--- src/rtl/sram_1rw_req_adapter.sv ---
// Request/response adapter for a single-port 1RW SRAM macro: drives macro strobes on accept,
// captures read data one cycle later and returns in-order responses through a small credit-guarded FIFO.
module sram_1rw_req_adapter #(
   parameter int BITS       = 32,
   parameter int ADDR_WIDTH = 11,
   parameter int RSP_DEPTH  = 2
) (
   input  logic                  clk,
   input  logic                  rst,
   input  logic                  req_valid,
   output logic                  req_ready,
   input  logic                  req_we,
   input  logic [ADDR_WIDTH-1:0] req_addr,
   input  logic [BITS-1:0]       req_wdata,
   input  logic [BITS/8-1:0]     req_be,
   output logic                  rsp_valid,
   input  logic                  rsp_ready,
   output logic                  rsp_we,
   output logic [BITS-1:0]       rsp_rdata,
   output logic                  sram_ce_in,
   output logic                  sram_we_in,
   output logic [ADDR_WIDTH-1:0] sram_addr_in,
   output logic [BITS-1:0]       sram_wd_in,
   output logic [BITS-1:0]       sram_w_mask_in,
   input  logic [BITS-1:0]       sram_rd_out
);

   localparam int NBE = BITS / 8;
   localparam int PW  = (RSP_DEPTH > 1) ? $clog2(RSP_DEPTH) : 1;
   localparam int CW  = $clog2(RSP_DEPTH + 1) + 1;

   logic          fire, pop, push;
   logic          pend_v_q, pend_v_d;
   logic          pend_we_q, pend_we_d;
   logic [PW-1:0] wptr_q, wptr_d;
   logic [PW-1:0] rptr_q, rptr_d;
   logic [CW-1:0] cnt_q, cnt_d;
   logic [CW-1:0] credit;

   logic            fifo_we_q [RSP_DEPTH];
   logic [BITS-1:0] fifo_rd_q [RSP_DEPTH];

   function automatic logic [PW-1:0] ptr_inc(input logic [PW-1:0] p);
      return (p == PW'(RSP_DEPTH - 1)) ? '0 : p + 1'b1;
   endfunction

   // Slots committed after this cycle: queued + in flight - leaving now.
   assign pop       = rsp_valid && rsp_ready;
   assign credit    = cnt_q + CW'(pend_v_q) - CW'(pop);
   assign req_ready = !rst && (credit < CW'(RSP_DEPTH));
   assign fire      = req_valid && req_ready;
   assign push      = pend_v_q;

   assign sram_ce_in   = fire;
   assign sram_we_in   = fire && req_we;
   assign sram_addr_in = fire ? req_addr : '0;
   assign sram_wd_in   = fire ? req_wdata : '0;

   for (genvar b = 0; b < NBE; b++) begin : g_mask
      assign sram_w_mask_in[b*8 +: 8] = {8{fire && req_we && req_be[b]}};
   end

   assign rsp_valid = !rst && (cnt_q != '0);
   assign rsp_we    = rsp_valid && fifo_we_q[rptr_q];
   assign rsp_rdata = rsp_valid ? fifo_rd_q[rptr_q] : '0;

   always_comb begin
      pend_v_d  = fire;
      pend_we_d = fire && req_we;
      wptr_d    = wptr_q;
      rptr_d    = rptr_q;
      cnt_d     = cnt_q;
      if (push) wptr_d = ptr_inc(wptr_q);
      if (pop)  rptr_d = ptr_inc(rptr_q);
      case ({push, pop})
         2'b10:   cnt_d = cnt_q + 1'b1;
         2'b01:   cnt_d = cnt_q - 1'b1;
         default: cnt_d = cnt_q;
      endcase
   end

   always_ff @(posedge clk) begin
      if (rst) begin
         pend_v_q  <= 1'b0;
         pend_we_q <= 1'b0;
         wptr_q    <= '0;
         rptr_q    <= '0;
         cnt_q     <= '0;
      end else begin
         pend_v_q  <= pend_v_d;
         pend_we_q <= pend_we_d;
         wptr_q    <= wptr_d;
         rptr_q    <= rptr_d;
         cnt_q     <= cnt_d;
      end
   end

   // Entry contents need no reset: the outputs are gated by the count.
   always_ff @(posedge clk) begin
      if (push) begin
         fifo_we_q[wptr_q] <= pend_we_q;
         fifo_rd_q[wptr_q] <= pend_we_q ? '0 : sram_rd_out;
      end
   end

endmodule

--- config.mk ---
export PLATFORM = ihp-sg13g2
export DESIGN_NAME = sram_1rw_req_adapter
export DESIGN_NICKNAME = d
export VERILOG_FILES = /design/src/rtl/sram_1rw_req_adapter.sv
export SDC_FILE = /design/constraint.sdc
export NUM_CORES = 1
export LEC_CHECK = 0
export ABC_CLOCK_PERIOD_IN_PS = 1500
export BUFFER_PORTS_ARGS = -buffer_cell sg13g2_buf_2
export CAP_MARGIN = 10
export CORE_ASPECT_RATIO = 1.1
export CORE_MARGIN = 20
export CORE_UTILIZATION = 50
export DETAILED_ROUTE_END_ITERATION = 16
export PLACE_DENSITY_LB_ADDON = 0.15
export SETUP_SLACK_MARGIN = 0.4
export SLEW_MARGIN = 20
export SYNTH_ARGS = -nofsm -noshare
export SYNTH_HDL_FRONTEND = slang
export SYNTH_SLANG_ARGS = --single-unit
--- constraint.sdc ---
create_clock -name clk -period 1.5 [get_ports clk]
set_input_delay 0.075 -clock clk [delete_from_list [all_inputs] [get_ports clk]]
set_output_delay 0.075 -clock clk [all_outputs]
set_load 0.005 [all_outputs]
# --- After elaboration in Yosys (flattened, before gate mapping) ---
# Memories as Yosys holds them, arrays and structs flattened. A register that Yosys moved wholly into a read port is not among the register bits.
# Index checks and enable logic that the tools add are counted.
op_classes:
  n_addsub: 6
  mul: 0
  div: 0
  order_cmp: 1
  n_eq_ne: 2
  shifts: 0
  n_mux: 13
  bitwise_logic: 0
  reduce_logical: 13
ops:
  columns: ["operator", "n"]
  rows:
  - ["$mux 32", 3]
  - ["$mux 11", 1]
  - ["$logic_and 1x1->1", 10]
  - ["$mux 1", 8]
  - ["$pmux 3 s2", 1]
  - ["$add 3x1->3", 1]
  - ["$add 3x1->3 const B", 1]
  - ["$lt 3x2->1 const B", 1]
  - ["$reduce_bool 3->1", 1]
  - ["$sub 3x1->3", 1]
  - ["$sub 3x1->3 const B", 1]
  - ["$add 1x1->1 const B", 2]
  - ["$eq 2x1->1 const B", 1]
  - ["$eq 2x2->1 const B", 1]
  - ["$reduce_bool 2->1", 1]
  - ["$logic_not 1->1", 1]
totals:
  reg_bits: 7
  latch_bits: 0
  ramBits: 66
  romBits: 0
  input_bits: 84
  out_inout_bits: 112
  wordCells: 42
  n_memories: 2
memory_table:
  columns: ["name", "depth", "word_bits", "rd", "rd_ports_with_merged_regs", "write_ports", "line_no", "source"]
  rows:
  - ["fifo_rd_q", 2, 32, 1, 1, 1, "41", "logic [BITS-1:0] fifo_rd_q [RSP_DEPTH];"]
  - ["fifo_we_q", 2, 1, 1, 1, 1, "40", "logic fifo_we_q [RSP_DEPTH];"]

# --- Depth between registers and ports, before layout ---
# Gate-level depths: netlist of run 1.
logic_depth:
  depth_word: 9
  ltp_mapped: 8
  mapped_depth_nobuf: 4

# --- Worst setup path before layout of run 1 ---
# Ideal clock, no wire load.
synth_timing:
  path_type: "register to output"
  from: "register cnt_q[0]"
  to: "output sram_w_mask_in[1]"
  arrival_time_ns: 1.178
  t_required_ns: 1.425
  setup_slack_ns: 0.247
  stages_incl_launch_ff: 8
  path_buffers: 3
  cell_sequence: "dfrbpq_1 -> buf_8 -> nor2b_2 -> and4_2 -> a221oi_1 -> buf_8 -> nor3_1 -> buf_1"
synth_via:
  elab_chain_cells: 9
  word_cells_on_any_way: 10
  classes_between: "add/sub: 2; order compare: 1; reduce/logical: 7"
synth_lines:
  columns: ["item", "line_no", "source"]
  rows:
  - ["from (decl)", "37", "logic [CW-1:0] cnt_q, cnt_d;"]
  - ["from (signal assigned)", "94", "cnt_q <= cnt_d;"]
  - ["parallel branches: the longest is 3 deep, another holds $add 3x1->3", null, null]
  - ["$sub 3x1->3 *", "49", "assign credit = cnt_q + CW'(pend_v_q) - CW'(pop);"]
  - ["$lt 3x2->1 *", "50", "assign req_ready = !rst && (credit < CW'(RSP_DEPTH));"]
  - ["$logic_and 1x1->1 *", "50", null]
  - ["$logic_and 1x1->1 *", "51", "assign fire = req_valid && req_ready;"]
  - ["$logic_and 1x1->1 * (2 in series)", "60", "assign sram_w_mask_in[b*8 +: 8] = {8{fire && req_we && req_be[b]}};"]
  - ["to (decl)", "24", "output logic [BITS-1:0] sram_w_mask_in,"]
# Mark *: on every way between the ends.

# --- Worst setup path in the final report of run 1 ---
# Same ends and word-level chain as after synthesis.

==> out/qor.txt, run 1 <==
status -> finished with violations
failing checks -> max-fanout violations
Final Core Density -> 77.0%
FMAX -> 668 MHz
RSZ-0062 raised after global routing -> yes
initial antenna violation count -> 0
final hold vios -> 0
CP Launch Type -> flip-flop
DR WL/cell -> 21.3 um
Total GRT Usage -> 9.59%
nets -> 960
Detailed Route Iter0 Violations -> 175
skew final -> 0.00438 ns
gpl congestion -> 0.643
Die X -> 157 um
Post-DRT Antenna Nets -> 0
Synth Cell Area -> 0.00755 sq mm
min-delay src -> req_we
core area -> 0.0145 sq mm
IO buf count -> 195
die area -> 0.0266 sq mm
gr ovfl total -> 0
Synth warnings -> 1
first-pass GRT wire length -> 28700 um
Multi-input gate area -> 0.00306 sq mm
placed cells -> 798
Top FF cell, synth -> dfrbpq_1
Setup CP Type -> flip-flop to output port
P_leak -> 296 nW
Avg Cell Area, Syn -> 13.9 sq um
Peak VDD IR -> 0.0103 V
hold_ws -> 0.0348 ns
Post-Layout Cell Count -> 880
crit path time final -> 1.50 ns
max-fanout violation count -> 1
H-tree levels -> 4
relative slew slack -> 91.1%
DR DRC count -> 0
wirelength, routed -> 18700 um
vias per std cell -> 4.77
#FFs+latches synth -> 74
Clock Tree Root -> buf_4
final setup violating endpoints -> 0
die height -> 169 um
n_taps -> 0
Yosys cell types -> 25
largest net degree at the start of global routing -> 17
Initial Util -> 51.9%
Worst EP arrival -> 1.42 ns
hold endpoint -> pend_we_q
HPWL after detailed placement -> 14500 um
worst endpoint required time -> 1.42 ns
total power -> 6.55 mW
clock slew at reported path FFs -> 0.03 ns
CTS tree -> done
period utilization -> 99.9%
sequential area share after synthesis -> 48.0%
max_cap viols -> 0
area fraction of the dominant cell type after synthesis -> 48.0%
worst r2r dst -> pend_v_q
CTS Sinks -> 74
most frequent cell after synthesis -> nor2_1
Syn Inst Count -> 544
Min-Delay Path Depth -> 3
P&R area growth vs syn -> 48.3%
cts bufs inserted -> 17
Crit. End Element -> output port
worst reg2reg path depth -> 13
worst slew pin tran -> 0.222 ns
Hold Crit Class -> input pin to flip-flop
number of global-route vias before repair -> 4284
io pins -> 196
Vias -> 4196
register area -> 0.00363 sq mm
n_diodes -> 0
Max Root-Sink Buffers -> 2
fin. max-slew vios -> 0
Final TNS setup -> 0 ns
Skew-Pair Late Insertion Delay -> 0.33 ns
Layout fillers -> 663
Synth area leaders -> dfrbpq_1 (48%), nor2_1 (8.5%), o21ai_1 (7.8%), nand2_1 (6.3%), buf_1 (5.1%)
power density over the cells -> 584 mW/mm^2
Pre-antenna DRT Iters -> 4
num rows -> 33
R2R setup slack -> 0.14 ns
post-synth top area cell -> dfrbpq_1
reg2reg start -> cnt_q[0]
share of cells above drive strength 1 -> 30.8%
synth cell count leaders -> nor2_1 (88), dfrbpq_1 (74), nand2_1 (66), o21ai_1 (65), inv_1 (55)
Max FO, Critical Path -> 8
[where the power goes]
group	internal [mW]	switching [mW]
clock	0.814	0.517
sequential	3.56	0.206
combinational	0.751	0.696
[cell type report]
class,count,area share (%)
Clock buffer,17,3.50
Clock inverter,6,0.292
Inverter,55,2.69
Multi-Input combinational cell,346,27.3
Sequential cell,74,32.4
Tie cell,74,4.79
Timing Repair Buffer,308,29.0
[how the worst max path moves through the flow]
stage / from / endpoint / slack, ns / depth (start not counted)
after CTS: cnt_q[0] / sram_w_mask_in[4] / -0.008 / 6
after global placement: cnt_q[0] / sram_w_mask_in[8] / 0.25 / 6
after detailed placement: cnt_q[0] / sram_addr_in[3] / 0.16 / 8
after global routing: cnt_q[0] / sram_w_mask_in[1] / -0.13 / 6
after floorplan: cnt_q[0] / sram_w_mask_in[10] / 0.30 / 8
final: cnt_q[0] / sram_w_mask_in[1] / 0.002 / 6
[state kept, by name (all words and copies together) (netlist names), named ones only]
register	cells
pend_v_q	1
fifo_we_q	2
cnt_q	3
fifo_rd_q	64
pend_we_q	1
wptr_q	1
rptr_q	1
[critical path: stages (launching register included)]
cell      delay (ns)
dfrbpq_2        0.19
nor2b_2         0.13
and4_2          0.19
a221oi_1        0.11
buf_2           0.14
nor3_2          0.20
buf_2           0.15
[stage by stage]
step                      setup slack (ns)  area (sq um)
after floorplan                      0.300          8090
after global placement               0.247          9630
after detailed placement             0.164          9630
after CTS                         -0.00837         11100
after global routing                -0.127         11200
final                              0.00205         11200
[cells in the final DEF (no fill, tap or decap), types with 6 or more instances in the layout]
cell type      instances
buf_2                205
tiehi                 74
dfrbpq_1              73
nor2_1                66
o21ai_1               65
nand2_1               65
inv_1                 60
buf_1                 55
a21oi_1               37
nor2b_1               34
nand2b_1              33
dlygate4sd3_1         32
nor2_2                22
buf_8                 22
buf_16                 6
[logic make-up after synthesis]
family / count (synthesis) / synth area share [%]
compound gates: 105 / 12.8
xor+xnor: 3 / 0.577
buf+inv: 123 / 12.7
flops: 74 / 48.0
mux: 3 / 0.721
other cells: 1 / 0.0961
simple gates: 235 / 25.1
[routing by layer]
metal | GRT usage [%] | up-vias | wire length (um)
Metal5 | 0 | - | 0
Metal4 | 0 | 0 | 262
Metal2 | 24.7 | 1812 | 10400
Metal3 | 14.7 | 63 | 8080
Metal1 | - | 2321 | -
[timing repair]
action / CTS / global route
gates resized for setup: 54 / 10
hold buffers: 32 / 0
endpoints found under the hold margin: 64 / 0
pin swaps: 4 / 3
endpoints found under the setup margin: 113 / 127
setup buffers: 26 / 1
Power figures use the tool's default switching activity.
==> run 2, diff against run 1 <==
--- a/config.mk
+++ b/config.mk
@@ -12,7 +12,7 @@
 export CORE_MARGIN = 20
 export CORE_UTILIZATION = 50
 export DETAILED_ROUTE_END_ITERATION = 16
-export PLACE_DENSITY_LB_ADDON = 0.15
+export PLACE_DENSITY_LB_ADDON = 0.1
 export SETUP_SLACK_MARGIN = 0.4
 export SLEW_MARGIN = 20
 export SYNTH_ARGS = -nofsm -noshare
==> run 2 against run 1 <==
The flow finishes with violations (max-fanout violations, negative setup slack). Global-route usage is essentially flat. Critical path depth grew 2. Hold slack lost 0.020 ns. Utilization grew 1.2 points. Critical endpoint is now sram_wd_in[13]. Non-clock buffer count shrank 1. Sequential power is essentially flat. Wire length grew 0.81%.
==> out/qor.txt, run 2 (synthesis gave the netlist of run 1 again) <==
status -> finished with violations (unchanged)
failing checks -> max-fanout violations, negative setup slack (was max-fanout violations)
worst reg2reg path depth -> 8 (was 13)
min-delay src -> req_we (unchanged)
max-fanout violation count -> 1 (unchanged)
Min-Delay Path Depth -> 3 (unchanged)
Largest Register -> fifo_rd_q (unchanged)
Crit. End Element -> output port (unchanged)
core area -> 0.0145 sq mm (unchanged)
R2R setup slack -> 0.36 ns (was 0.14 ns)
HPWL after detailed placement -> 14300 um (was 14500 um)
Post-DRT Antenna Nets -> 0 (unchanged)
Setup CP Type -> flip-flop to output port (unchanged)
num rows -> 33 (unchanged)
Worst EP arrival -> 1.44 ns (was 1.42 ns)
FMAX -> 658 MHz (was 668 MHz)
Hold Crit Class -> input pin to flip-flop (unchanged)
P_leak -> 293 nW (was 296 nW)
Total GRT Usage -> 9.60% (was 9.59%)
fin. max-slew vios -> 0 (unchanged)
worst slew pin tran -> 0.208 ns (was 0.222 ns)
Post-Place Setup Slack -> 0.120 ns (was 0.164 ns)
wirelength, routed -> 18900 um (was 18700 um)
Initial Util -> 51.9% (unchanged)
max FFs per register -> 64 (unchanged)
nets -> 959 (was 960)
largest net degree at the start of global routing -> 17 (unchanged)
die area -> 0.0266 sq mm (unchanged)
crit path time final -> 1.52 ns (was 1.50 ns)
CTS tree -> done (unchanged)
gpl congestion -> 0.637 (was 0.643)
largest registers -> fifo_rd_q: 64 flops, cnt_q: 3 flops, fifo_we_q: 2 flops (unchanged)
Pre-antenna DRT Iters -> 4 (unchanged)
clock slew at reported path FFs -> 0.03 ns (about the same)
most frequent cells in the layout -> buf_2 (209), tiehi (74), dfrbpq_1 (71), o21ai_1 (65), nand2_1 (65) (was buf_2 (205), tiehi (74), dfrbpq_1 (73), nor2_1 (66))
gr ovfl total -> 0 (unchanged)
initial antenna violation count -> 0 (unchanged)
number of global-route vias before repair -> 4271 (was 4284)
DR WL/cell -> 21.5 um (was 21.3 um)
n_taps -> 0 (unchanged)
total power -> 6.62 mW (was 6.55 mW)
io pins -> 196 (unchanged)
DR DRC count -> 0 (unchanged)
share of cells above drive strength 1 -> 34.8% (was 30.8%)
power density over the cells -> 582 mW/mm^2 (was 584 mW/mm^2)
n_diodes -> 0 (unchanged)
Vias -> 4241 (was 4196)
fin worst setup slack -> -0.0189 ns (was 0.00205 ns)
Cell Area, Placed -> 0.00961 sq mm (was 0.00963 sq mm)
RSZ-0062 raised after global routing -> yes (unchanged)
worst r2r dst -> pend_we_q (was pend_v_q)
Peak VDD IR -> 0.00961 V (was 0.0103 V)
commonest non-fill, non-tap cell in the layout -> buf_2 (unchanged)
max_cap viols -> 0 (unchanged)
Layout fillers -> 639 (was 663)
final hold vios -> 0 (unchanged)
Clock Tree Root -> buf_4 (unchanged)
Max FO, Critical Path -> 8 (unchanged)
CP Launch Type -> flip-flop (unchanged)
Final TNS setup -> -0.0608 ns (was 0 ns)
CTS Sinks -> 74 (unchanged)
hold endpoint -> pend_we_q (unchanged)
final setup violating endpoints -> 8 (was 0)
Detailed Route Iter0 Violations -> 150 (was 175)
Skew-Pair Late Insertion Delay -> 0.33 ns (about the same)
worst endpoint required time -> 1.42 ns (about the same)
cts bufs inserted -> 17 (unchanged)
vias per std cell -> 4.82 (was 4.77)
reg2reg start -> cnt_q[0] (unchanged)
IO buf count -> 195 (unchanged)
Design Area, Final -> 0.0114 sq mm (was 0.0112 sq mm)
Die X -> 157 um (unchanged)
period utilization -> 101% (was 99.9%)
H-tree levels -> 4 (unchanged)
first-pass GRT wire length -> 28400 um (was 28700 um)
Max Root-Sink Buffers -> 2 (unchanged)
die height -> 169 um (unchanged)
skew final -> 0.00563 ns (was 0.00438 ns)
P&R area growth vs syn -> 50.7% (was 48.3%)
relative slew slack -> 91.7% (was 91.1%)
## run 2: final cells by class
type / count / area [sq um] / area share (%)
clock inverters: 6 / 32.7 / 0.287
clock buffers: 17 / 392 / 3.44
multi-input cells: 346 / 3160 / 27.8
flip-flops and latches: 74 / 3630 / 31.9
inverters: 55 / 312 / 2.74
repair buffers: 307 / 3310 / 29.1
tie cells: 74 / 537 / 4.72
## run 2: worst max-delay path by stage
stage,start,end,cells after the start
2_1_floorplan,cnt_q[0],sram_w_mask_in[10],8
3_3_place_gp,cnt_q[0],sram_wd_in[19],8
3_5_place_dp,cnt_q[0],sram_wd_in[20],8
4_1_cts,cnt_q[0],sram_w_mask_in[24],6
5_1_grt,cnt_q[0],sram_wd_in[1],8
6_report,cnt_q[0],sram_wd_in[13],8
## run 2: critical path, stage by stage, from the launching register on
cell      delay (ns)
dfrbpq_2        0.20
nor2b_2         0.13
and4_2          0.19
a221oi_1        0.11
buf_2           0.14
buf_8           0.11
buf_16          0.08
nor2_2          0.05
buf_2           0.08
## run 2: metal layers
metal	track usage, %	up-vias	wire [um]
Metal5	0	-	0
Metal2	24.0	1836	10100
Metal4	0.0512	0	410
Metal1	-	2317	-
Metal3	15.2	88	8330
## run 2: what timing repair did
action / 4_1_cts / 5_1_grt
setup buffers: 22 / 5
gates cloned: 0 / 0
hold buffers: 32 / 0
endpoints found under the hold margin: 64 / 0
pin swaps: 5 / 8
endpoints found under the setup margin: 112 / 119
gates resized for setup: 92 / 18
## run 2: through the flow
stage	instances	hold WS [ns]	utilization [%]
floorplan	617	0.198	-
global placement	795	0.268	66.0
detailed placement	797	0.270	66.1
CTS	874	0.00102	77.0
global route	879	0.0104	78.2
finish	879	0.0149	78.2
## run 2: power breakdown
group	internal, mW	switching (mW)
Combinational	0.789	0.721
Sequential	3.56	0.207
Clock	0.815	0.528
Total	5.17	1.46
